<file path="config.mk">
export PLATFORM = ihp-sg13g2
export DESIGN_NAME = mem_arbiter_flat
export DESIGN_NICKNAME = d
export VERILOG_FILES = /design/src/rtl/mem_arbiter_if.sv /design/src/rtl/mem_arbiter.sv /design/src/flat_wrapper.sv
export SDC_FILE = /design/constraint.sdc
export NUM_CORES = 1
export LEC_CHECK = 0
export BUFFER_PORTS_ARGS = -buffer_cell sg13g2_buf_2
export CORE_ASPECT_RATIO = 0.75
export CORE_MARGIN = 30
export CORE_UTILIZATION = 54
export DETAILED_ROUTE_END_ITERATION = 10
export GPL_TIMING_DRIVEN = 1
export PLACE_DENSITY = 0.87
export SYNTH_ARGS = -nofsm -noshare
export SYNTH_HDL_FRONTEND = slang
export SYNTH_SLANG_ARGS = --single-unit
export TNS_END_PERCENT = 100
</file>
<file path="constraint.sdc">
create_clock -name Clk1 -period 2.25 [get_ports Clk1]
set_clock_uncertainty 0.05 [all_clocks]
set_input_delay 0.45 -clock Clk1 [delete_from_list [all_inputs] [get_ports Clk1]]
set_output_delay 0.45 -clock Clk1 [all_outputs]
set_load 0.02 [all_outputs]
</file>
<file path="src/rtl/mem_arbiter_if.sv">
// rtl/mem_arbiter_if.sv - requester and memory-port signal bundle for mem_arbiter
interface mem_arbiter_if;
    logic        f_req;
    logic [15:0] f_addr;
    logic        f_gnt;
    logic        f_rvalid;
    logic [15:0] f_rdata;

    logic        v_req;
    logic        v_wr;
    logic [15:0] v_addr;
    logic [3:0]  v_cnt;
    logic [15:0] v_wdata;
    logic        v_gnt;
    logic [3:0]  v_beat;
    logic        v_rvalid;
    logic [15:0] v_rdata;
    logic [3:0]  v_rindex;
    logic        v_done;

    logic [15:0] Addr;
    logic        RD;
    logic        WR;
    logic [15:0] dataOut;
    logic [15:0] DataIn;
    logic        busy;

    modport master (
        output f_req, f_addr, v_req, v_wr, v_addr, v_cnt, v_wdata, DataIn,
        input  f_gnt, f_rvalid, f_rdata, v_gnt, v_beat, v_rvalid, v_rdata,
               v_rindex, v_done, Addr, RD, WR, dataOut, busy
    );

    modport slave (
        input  f_req, f_addr, v_req, v_wr, v_addr, v_cnt, v_wdata, DataIn,
        output f_gnt, f_rvalid, f_rdata, v_gnt, v_beat, v_rvalid, v_rdata,
               v_rindex, v_done, Addr, RD, WR, dataOut, busy
    );
endinterface

</file>
<file path="src/rtl/mem_arbiter.sv">
// rtl/mem_arbiter.sv - round-robin fetch/vector-burst arbiter onto one memory port
module mem_arbiter (
    input  logic         Clk1,
    input  logic         Reset,
    mem_arbiter_if.slave bus
);
    typedef enum logic [1:0] {IDLE = 2'd0, FETCH = 2'd1, VBURST = 2'd2} state_t;

    state_t      state, state_nx;
    logic        last_vec, last_vec_nx;
    logic [3:0]  beat_q, beat_nx;
    logic [15:0] f_addr_q, v_base_q;
    logic [3:0]  v_cnt_q;
    logic        v_wr_q;
    logic        arb_point, f_elig, v_elig, last_beat;
    logic        rd_c;

    logic        t1_valid, t1_vec, t1_last;
    logic [3:0]  t1_idx;
    logic        t2_valid, t2_vec, t2_last;
    logic [3:0]  t2_idx;
    logic [15:0] rdata_q;
    logic        st_done_q;

    assign last_beat = (state == VBURST) && (beat_q == v_cnt_q);

    // The owner of the current bus cycle is masked so a lingering req is not re-granted.
    always_comb begin
        state_nx    = state;
        last_vec_nx = last_vec;
        beat_nx     = beat_q;
        arb_point   = (state == IDLE) || (state == FETCH) || last_beat;
        f_elig      = bus.f_req && (state != FETCH);
        v_elig      = bus.v_req && (state != VBURST);
        if (arb_point) begin
            if (f_elig && (!v_elig || last_vec)) begin
                state_nx    = FETCH;
                last_vec_nx = 1'b0;
            end else if (v_elig) begin
                state_nx    = VBURST;
                last_vec_nx = 1'b1;
                beat_nx     = 4'd0;
            end else begin
                state_nx    = IDLE;
            end
        end else begin
            beat_nx = beat_q + 4'd1;
        end
    end

    always_ff @(posedge Clk1 or negedge Reset) begin
        if (!Reset) begin
            state    <= IDLE;
            last_vec <= 1'b1;
            beat_q   <= 4'd0;
            f_addr_q <= 16'h0;
            v_base_q <= 16'h0;
            v_cnt_q  <= 4'd0;
            v_wr_q   <= 1'b0;
        end else begin
            state    <= state_nx;
            last_vec <= last_vec_nx;
            beat_q   <= beat_nx;
            if (arb_point && state_nx == FETCH) begin
                f_addr_q <= bus.f_addr;
            end
            if (arb_point && state_nx == VBURST) begin
                v_base_q <= bus.v_addr;
                v_cnt_q  <= bus.v_cnt;
                v_wr_q   <= bus.v_wr;
            end
        end
    end

    always_comb begin
        rd_c        = 1'b0;
        bus.WR      = 1'b0;
        bus.Addr    = 16'h0;
        bus.dataOut = 16'h0;
        bus.f_gnt   = 1'b0;
        bus.v_gnt   = 1'b0;
        bus.v_beat  = 4'd0;
        case (state)
            FETCH: begin
                bus.Addr  = f_addr_q;
                rd_c      = 1'b1;
                bus.f_gnt = 1'b1;
            end
            VBURST: begin
                bus.Addr   = v_base_q + {12'h0, beat_q};
                bus.v_gnt  = 1'b1;
                bus.v_beat = beat_q;
                if (v_wr_q) begin
                    bus.WR      = 1'b1;
                    bus.dataOut = bus.v_wdata;
                end else begin
                    rd_c = 1'b1;
                end
            end
            default: ;
        endcase
    end

    assign bus.RD   = rd_c;
    assign bus.busy = (state != IDLE);

    // Read-return tags travel independently of the FSM so returns can overlap the next grant.
    always_ff @(posedge Clk1 or negedge Reset) begin
        if (!Reset) begin
            t1_valid  <= 1'b0;
            t1_vec    <= 1'b0;
            t1_last   <= 1'b0;
            t1_idx    <= 4'd0;
            t2_valid  <= 1'b0;
            t2_vec    <= 1'b0;
            t2_last   <= 1'b0;
            t2_idx    <= 4'd0;
            rdata_q   <= 16'h0;
            st_done_q <= 1'b0;
        end else begin
            t1_valid  <= rd_c;
            t1_vec    <= (state == VBURST);
            t1_last   <= last_beat;
            t1_idx    <= beat_q;
            t2_valid  <= t1_valid;
            t2_vec    <= t1_vec;
            t2_last   <= t1_last;
            t2_idx    <= t1_idx;
            if (t1_valid) begin
                rdata_q <= bus.DataIn;
            end
            st_done_q <= last_beat && v_wr_q;
        end
    end

    assign bus.f_rvalid = t2_valid && !t2_vec;
    assign bus.v_rvalid = t2_valid && t2_vec;
    assign bus.f_rdata  = bus.f_rvalid ? rdata_q : 16'h0;
    assign bus.v_rdata  = bus.v_rvalid ? rdata_q : 16'h0;
    assign bus.v_rindex = bus.v_rvalid ? t2_idx : 4'd0;
    assign bus.v_done   = (bus.v_rvalid && t2_last) || st_done_q;
endmodule
</file>
<file path="src/flat_wrapper.sv">
// flat-port wrapper written by rule: the top's interface ports become plain ports
module mem_arbiter_flat 
  (Clk1, Reset, bus_f_req, bus_f_addr, bus_v_req, bus_v_wr, bus_v_addr, bus_v_cnt, bus_v_wdata, bus_DataIn, bus_f_gnt, bus_f_rvalid, bus_f_rdata, bus_v_gnt, bus_v_beat, bus_v_rvalid, bus_v_rdata, bus_v_rindex, bus_v_done, bus_Addr, bus_RD, bus_WR, bus_dataOut, bus_busy);
  mem_arbiter_if bus_i ();
  input  logic Clk1;
  input  logic Reset;
  input wire logic [$bits(bus_i.f_req)-1:0] bus_f_req;
  input wire logic [$bits(bus_i.f_addr)-1:0] bus_f_addr;
  input wire logic [$bits(bus_i.v_req)-1:0] bus_v_req;
  input wire logic [$bits(bus_i.v_wr)-1:0] bus_v_wr;
  input wire logic [$bits(bus_i.v_addr)-1:0] bus_v_addr;
  input wire logic [$bits(bus_i.v_cnt)-1:0] bus_v_cnt;
  input wire logic [$bits(bus_i.v_wdata)-1:0] bus_v_wdata;
  input wire logic [$bits(bus_i.DataIn)-1:0] bus_DataIn;
  output wire logic [$bits(bus_i.f_gnt)-1:0] bus_f_gnt;
  output wire logic [$bits(bus_i.f_rvalid)-1:0] bus_f_rvalid;
  output wire logic [$bits(bus_i.f_rdata)-1:0] bus_f_rdata;
  output wire logic [$bits(bus_i.v_gnt)-1:0] bus_v_gnt;
  output wire logic [$bits(bus_i.v_beat)-1:0] bus_v_beat;
  output wire logic [$bits(bus_i.v_rvalid)-1:0] bus_v_rvalid;
  output wire logic [$bits(bus_i.v_rdata)-1:0] bus_v_rdata;
  output wire logic [$bits(bus_i.v_rindex)-1:0] bus_v_rindex;
  output wire logic [$bits(bus_i.v_done)-1:0] bus_v_done;
  output wire logic [$bits(bus_i.Addr)-1:0] bus_Addr;
  output wire logic [$bits(bus_i.RD)-1:0] bus_RD;
  output wire logic [$bits(bus_i.WR)-1:0] bus_WR;
  output wire logic [$bits(bus_i.dataOut)-1:0] bus_dataOut;
  output wire logic [$bits(bus_i.busy)-1:0] bus_busy;
  assign bus_i.f_req = bus_f_req;
  assign bus_i.f_addr = bus_f_addr;
  assign bus_i.v_req = bus_v_req;
  assign bus_i.v_wr = bus_v_wr;
  assign bus_i.v_addr = bus_v_addr;
  assign bus_i.v_cnt = bus_v_cnt;
  assign bus_i.v_wdata = bus_v_wdata;
  assign bus_i.DataIn = bus_DataIn;
  assign bus_f_gnt = bus_i.f_gnt;
  assign bus_f_rvalid = bus_i.f_rvalid;
  assign bus_f_rdata = bus_i.f_rdata;
  assign bus_v_gnt = bus_i.v_gnt;
  assign bus_v_beat = bus_i.v_beat;
  assign bus_v_rvalid = bus_i.v_rvalid;
  assign bus_v_rdata = bus_i.v_rdata;
  assign bus_v_rindex = bus_i.v_rindex;
  assign bus_v_done = bus_i.v_done;
  assign bus_Addr = bus_i.Addr;
  assign bus_RD = bus_i.RD;
  assign bus_WR = bus_i.WR;
  assign bus_dataOut = bus_i.dataOut;
  assign bus_busy = bus_i.busy;
  mem_arbiter u_core (.Clk1(Clk1), .Reset(Reset), .bus(bus_i));
endmodule
</file>
==> impl_metrics.csv, run 1 <==
group,metric,value,unit
place,hpwl,13.8,mm
synthesis,synth_area_per_cell,19.5,sq um
timing,final-setup-viol-count,0,
global_route,antenna_found_initial,0,
setup_path,crit_top_cell,"nor4_2",
global_route,grt_pass1_vias,3075,
drt,postRouteAntennaNets,0,
global_route,track_usage,7.30,%
timing,hold_violations,0,
setup_path,path_max_fanout,7,
power_and_ir_drop,p_sw,398,uW
hold_path,hold_class,"register to register",
setup_path,critical_path_class,"register to output port",
setup_path,worst_ep_arrival_time,1.69,ns
setup_path,critical_path.top_delay_family,"simple AND/OR/NAND/NOR gates",
setup_path,cpPeakStageDelay,0.25,ns
global_route,grt_max_degree,17,
timing,period_share,97.3,%
floorplanning,num_rows,25,
setup_path,worstPathCellList,"a22oi_1, nor4_2, nor4_2, buf_4, nor2_1, xnor2_1, o21ai_1, buf_2",
synthesis,yosysWarnings,1,
finish,num-nets-final,608,
drt,viasPerCell,5.69,
finish,n_antenna_cell,0,
synthesis,netlist_area,6690,sq um
place,dp_slack,0.311,ns
global_route,grt_overflow_total,0,
drt,num_vias,3059,
floorplanning,die_h,156,microns
drt,drt_iter0_drc,115,
setup_path,endpoint_kind,"output port",
timing,drv_fanout,1,
setup_path,path_buf_inv,2,
timing,layout_min_cycle_time,2.19,ns
cts,cts_tree,"built",
floorplanning,taps,0,
place,numPortBuffers,152,
power_and_ir_drop,cellLeakagePower,287,nW
drt,firstDrtPassIters,4,
run_status,violations,"max-fanout violations",
power_and_ir_drop,p_sw_share,14.2,%
timing,setup_tns,0,ns
timing,relSlewSlack,87.4,%
cts,hold_buffers,0,
flow_run,max-cap-violations,0,
run_status,status,"finished, violations left",
floorplanning,die_area,29500,sq um
floorplanning,ioPinCount,153,
drt,drc,0,
setup_path,worstPathRequired,1.75,ns
place,gp_congestion,0.609,
power_and_ir_drop,p_int,2.41,mW
power_and_ir_drop,powerDensity,326,nW/um^2
drt,metal4_length,380,microns
power_and_ir_drop,peakVddDrop,0.00455,V
drt,wl_metal2,8.45,mm
cts,cts_buffers,17,
floorplanning,die_w,189,microns
cts,htreeDepth,4,
synthesis,synth-seq-cells,75,
synthesis,synth-main-ff-cell,"dfrbpq_1",
power_and_ir_drop,sequentialPowerShare,65.1,%
synthesis,synthCells,343,
drt,drt-wirelength-per-cell,30.8,microns
setup_path,start_kind,"register",
synthesis,synth_nets,416,
synthesis,synth_cell_type_count,27,
timing,setup_ws,0.0613,ns
synthesis,yosysSeqAreaShare,54.9,%
finish,fill_cells,535,
power_and_ir_drop,power.total,2.81,mW
timing,hold_slack,0.144,ns
finish,drive_above_1_share,34.0,%
drt,wirelength,16.6,mm
timing,clock.fmax,457,MHz
cts,clockBufferDepth,2,
power_and_ir_drop,clkPwrFrac,31.6,%
timing,slew_viol_final,0,
power_and_ir_drop,combinationalPowerShare,3.4,%
finish,syn2layout_area_growth,28.7,%
cts,clkTransAtPathRegs,0.03,ns
timing,tightest_slew,0.316,ns
setup_path,cp_slowest_cell,"nor4_2",
cts,cts.sinks,75,
floorplanning,coreArea,12100,sq um
cts,insertion_delay,0.34,ns
global_route,grt_pass1_wl,23.1,mm
floorplanning,floorplan.initialDensity,55.2,%
drt,dr_wl_metal3,7.74,mm
cts,cts-root-buf,"buf_4",
finish,final_util,71.1,%
-- power groups by stage --
stage	Sequential, mW	Combinational (mW)	Clock (mW)
6_report	1.83	0.0948	0.886
5_1_grt	1.83	0.102	0.945
4_1_cts	1.82	0.0927	0.900
3_5_place_dp	1.84	0.0925	0
3_3_place_gp	1.84	0.0885	0
2_1_floorplan	1.84	0.0264	0
-- registers in the layout, summed over array words and instances, names as in the netlist --
signal,count
u_core.v_cnt_q,4
u_core.t1_idx,4
u_core.st_done_q,1
u_core.f_addr_q,16
u_core.t1_valid,1
u_core.beat_q,4
u_core.v_base_q,16
u_core.t2_valid,1
u_core.t1_last,1
u_core.rdata_q,16
u_core.t2_vec,1
u_core.last_vec,1
u_core.t1_vec,1
u_core.t2_idx,4
u_core.v_wr_q,1
u_core.t2_last,1
u_core.state,2
-- through the flow --
step	std cells	cell area, sq um
4_1_cts	536	8540
3_3_place_gp	514	8110
2_1_floorplan	343	6690
5_1_grt	538	8610
3_5_place_dp	514	8110
6_report	538	8610
-- cells by family after synthesis --
| family | count (synthesis) | synth area share, % |
|---|---|---|
| xor+xnor | 23 | 4.99 |
| simple gates | 126 | 16.3 |
| buf+inv | 34 | 4.83 |
| flops | 75 | 54.9 |
| mux | 53 | 14.4 |
| compound gates | 32 | 4.61 |
-- cells in the final DEF, fill, tap and decap left out, types with 2 or more instances in the layout --
cell type	Yosys	routed
a21o_1	3	3
buf_4	1	2
inv_1	12	17
nand2_1	27	26
and2_1	58	58
dfrbpq_1	75	70
nor2_1	11	10
nand3_1	3	3
buf_2	2	152
nor4_2	0	4
a21oi_1	2	2
mux2_1	53	53
xnor2_1	22	22
buf_1	14	41
nand2b_1	7	7
or2_1	2	2
o21ai_1	25	25
dfrbpq_2	0	5
nor3_1	8	8
nor2b_1	4	4
buf_8	3	16
-- layout make-up --
cell class | instances | area (sq um) | area share [%]
clock inverters | 5 | 27.2 | 0.316
repair buffers | 194 | 1690 | 19.6
flip-flops and latches | 75 | 3680 | 42.8
multi-input cells | 234 | 2740 | 31.9
clock buffers | 17 | 392 | 4.55
inverters | 13 | 72.6 | 0.843
-- per-layer routing --
layer | track usage (%) | part of all wire (%) | vias to the layer above
Metal5 | 0 | 0 | -
Metal4 | 0.138 | 2.3 | 0
Metal1 | - | - | 1581
Metal3 | 12.1 | 47 | 78
Metal2 | 17.6 | 51 | 1400
-- synthesized netlist by cell type, types with 2 or more instances --
cell type,n,area (sq um)
a21oi_1,2,18.1
buf_8,3,70.8
nor2b_1,4,36.3
buf_1,14,102
xnor2_1,22,319
nand2b_1,7,63.5
nand2_1,27,196
buf_2,2,18.1
inv_1,12,65.3
nor3_1,8,72.6
a21o_1,3,38.1
nor4_1,4,43.5
nand3_1,3,27.2
and2_1,58,526
dfrbpq_1,75,3670
or2_1,2,18.1
nor2_1,11,79.8
o21ai_1,25,227
mux2_1,53,962
-- worst paths after layout --
kind                            depth (start not counted)  slack (ns)              from                  end
worst max-delay path                                    8        0.06  u_core.beat_q[1]         bus_Addr[12]
worst min register to register                          0        0.14  u_core.t1_idx[1]     u_core.t2_idx[1]
max in group asynchronous                               3        1.33             Reset  u_core.f_addr_q[15]
min in group asynchronous                               1        0.30             Reset    u_core.v_cnt_q[1]
worst min-delay path                                    0        0.14  u_core.t1_idx[1]     u_core.t2_idx[1]
worst max register to register                          8        0.38  u_core.beat_q[1]  u_core.f_addr_q[10]
-- what timing repair did --
| action | in CTS | in global routing |
|---|---|---|
| pin swaps | 0 | 7 |
| endpoints found under the setup margin | 1 | 6 |
| gates resized for setup | 1 | 11 |
| setup buffers | 0 | 3 |
No activity file was read; power rests on OpenSTA's default activity.
==> inputs of run 2 (changes only) <==
- CORE_MARGIN: 30 -> default
- REMOVE_ABC_BUFFERS: default -> 1
==> impl_metrics.csv, run 2 (synthesized netlist as in run 1, its figures left out) <==
group,metric,value,unit
floorplanning,coreArea,12100,sq um
floorplanning,taps,0,
timing,hold_slack,0.144,ns
finish,final_util,71.1,%
finish,final_cells,539,
setup_path,start_kind,"register",
setup_path,worstPathRequired,1.75,ns
finish,num-nets-final,609,
setup_path,r2r_slack,0.44,ns
timing,tightest_slew,0.530,ns
drt,num_vias,3042,
cts,cts-root-buf,"buf_4",
power_and_ir_drop,cellLeakagePower,281,nW
floorplanning,ioPinCount,153,
hold_path,min_from,"u_core.t1_idx[0]",
hold_path,hold_depth,0,
power_and_ir_drop,combinationalPowerShare,3.4,%
global_route,antenna_found_initial,0,
global_route,track_usage,9.14,%
power_and_ir_drop,powerDensity,325,nW/um^2
timing,setup_tns,0,ns
global_route,grt_pass1_wl,21.9,mm
run_status,status,"finished, violations left",
power_and_ir_drop,p_int,2.41,mW
drt,metal4_length,312,microns
drt,wirelength,14.7,mm
timing,layout_min_cycle_time,2.13,ns
cts,cts_buffers,17,
place,dp_cells,511,
run_status,violations,"max-fanout violations",
setup_path,worstReg2RegEnd,"u_core.f_addr_q[2]",
power_and_ir_drop,clkPwrFrac,31.3,%
timing,slew_viol_final,0,
drt,wl_metal2,7.98,mm
place,gp_congestion,0.519,
drt,drc,0,
floorplanning,die_w,164,microns
timing,relSlewSlack,78.9,%
place,hpwl,12.0,mm
global_route,grt_max_degree,17,
drt,dr_wl_metal3,6.44,mm
cts,insertion_delay,0.33,ns
power_and_ir_drop,p_sw_share,13.9,%
power_and_ir_drop,peakVddDrop,0.00370,V
setup_path,crit-reg2reg-launch,"u_core.beat_q[2]",
drt,firstDrtPassIters,4,
timing,clock.fmax,469,MHz
finish,layout_common_cells,"156 x buf_2, 74 x dfrbpq_1, 58 x and2_1",
finish,n_antenna_cell,0,
power_and_ir_drop,p_sw,390,uW
setup_path,path_max_fanout,6,
drt,viasPerCell,5.64,
cts,clockBufferDepth,2,
setup_path,worstRegToRegCells,7,
drt,drt-wirelength-per-cell,27.3,microns
cts,hold_buffers,0,
cts,htreeDepth,4,
finish,drive_above_1_share,33.8,%
setup_path,worst_ep_arrival_time,1.63,ns
drt,top_layer_used,"Metal4",
setup_path,critical_path_class,"register to output port",
timing,drv_fanout,1,
cts,cts.sinks,75,
finish,final_common_cell,"buf_2",
cts,cts_tree,"built",
hold_path,hold_class,"register to register",
place,numPortBuffers,152,
floorplanning,floorplan.initialDensity,55.2,%
cts,clkTransAtPathRegs,0.03,ns
hold_path,holdPathEnd,"u_core.t2_idx[0]",
drt,drt_iter0_drc,172,
timing,final-setup-viol-count,0,
flow_run,max-cap-violations,0,
setup_path,endpoint_kind,"output port",
power_and_ir_drop,sequentialPowerShare,65.2,%
drt,postRouteAntennaNets,0,
floorplanning,num_rows,25,
finish,syn2layout_area_growth,28.8,%
floorplanning,die_h,131,microns
floorplanning,die_area,21500,sq um
global_route,grt_pass1_vias,3168,
timing,period_share,94.7,%
timing,hold_violations,0,
global_route,grt_overflow_total,0,
finish,reg_top3,"u_core.f_addr_q (16), u_core.rdata_q (16), u_core.v_base_q (16)",
[run 2: cell count changes in the layout (fill, tap and decap cells not counted), sizes merged]
cell,delta
buf,+1
[run 2: worst max path at each step]
stage	slack [ns]	cells after the start	to	startpoint
after detailed placement	0.37	9	bus_Addr[15]	u_core.beat_q[1]
after global placement	0.44	9	bus_Addr[15]	u_core.beat_q[0]
after floorplan	0.26	6	bus_Addr[15]	u_core.beat_q[0]
final	0.12	9	bus_Addr[14]	u_core.v_base_q[1]
after global routing	-0.02	9	bus_Addr[14]	u_core.v_base_q[1]
after CTS	0.005	9	bus_Addr[15]	u_core.v_base_q[1]
[run 2: worst max-delay path, cell delays in order (launching register included)]
cell	delay, ns
dfrbpq_1	0.23
a22oi_1	0.18
nor4_2	0.15
nor4_2	0.08
buf_2	0.11
buf_2	0.10
nor3_1	0.15
xnor2_1	0.09
o21ai_1	0.09
buf_2	0.12
[run 2: timing repair]
action,CTS,global route
endpoints found under the hold margin,0,0
setup buffers,0,6
setup endpoints to repair,0,6
resized for setup,0,6
[run 2: power by group through the flow]
stage	logic [mW]	clock network (mW)	registers (mW)
6_report	0.0965	0.877	1.82
5_1_grt	0.105	0.949	1.83
4_1_cts	0.0950	0.893	1.82
3_5_place_dp	0.0945	0	1.84
3_3_place_gp	0.0911	0	1.84
2_1_floorplan	0.0263	0	1.84
[run 2: area by class of cell]
cell class | count | area (sq um)
clock buffers | 17 | 392
clock inverters | 5 | 27.2
fillers | 556 | 3500
inverters | 13 | 72.6
multi-input cells | 234 | 2740
flip-flops and latches | 75 | 3680
repair buffers | 195 | 1710
[run 2: stage by stage]
step	setup slack (ns)	power [mW]	cell area (sq um)
floorplan	0.260	1.86	6440
global placement	0.441	1.93	8100
detailed placement	0.366	1.93	8100
CTS	0.00472	2.81	8520
global route	-0.0183	2.88	8610
finish	0.120	2.80	8610
[run 2: metal layers]
metal | vias up | global-route usage [%]
Metal1 | 1577 | -
Metal2 | 1410 | 23.4
Metal3 | 55 | 14.0
Metal4 | 0 | 0
Metal5 | - | 0
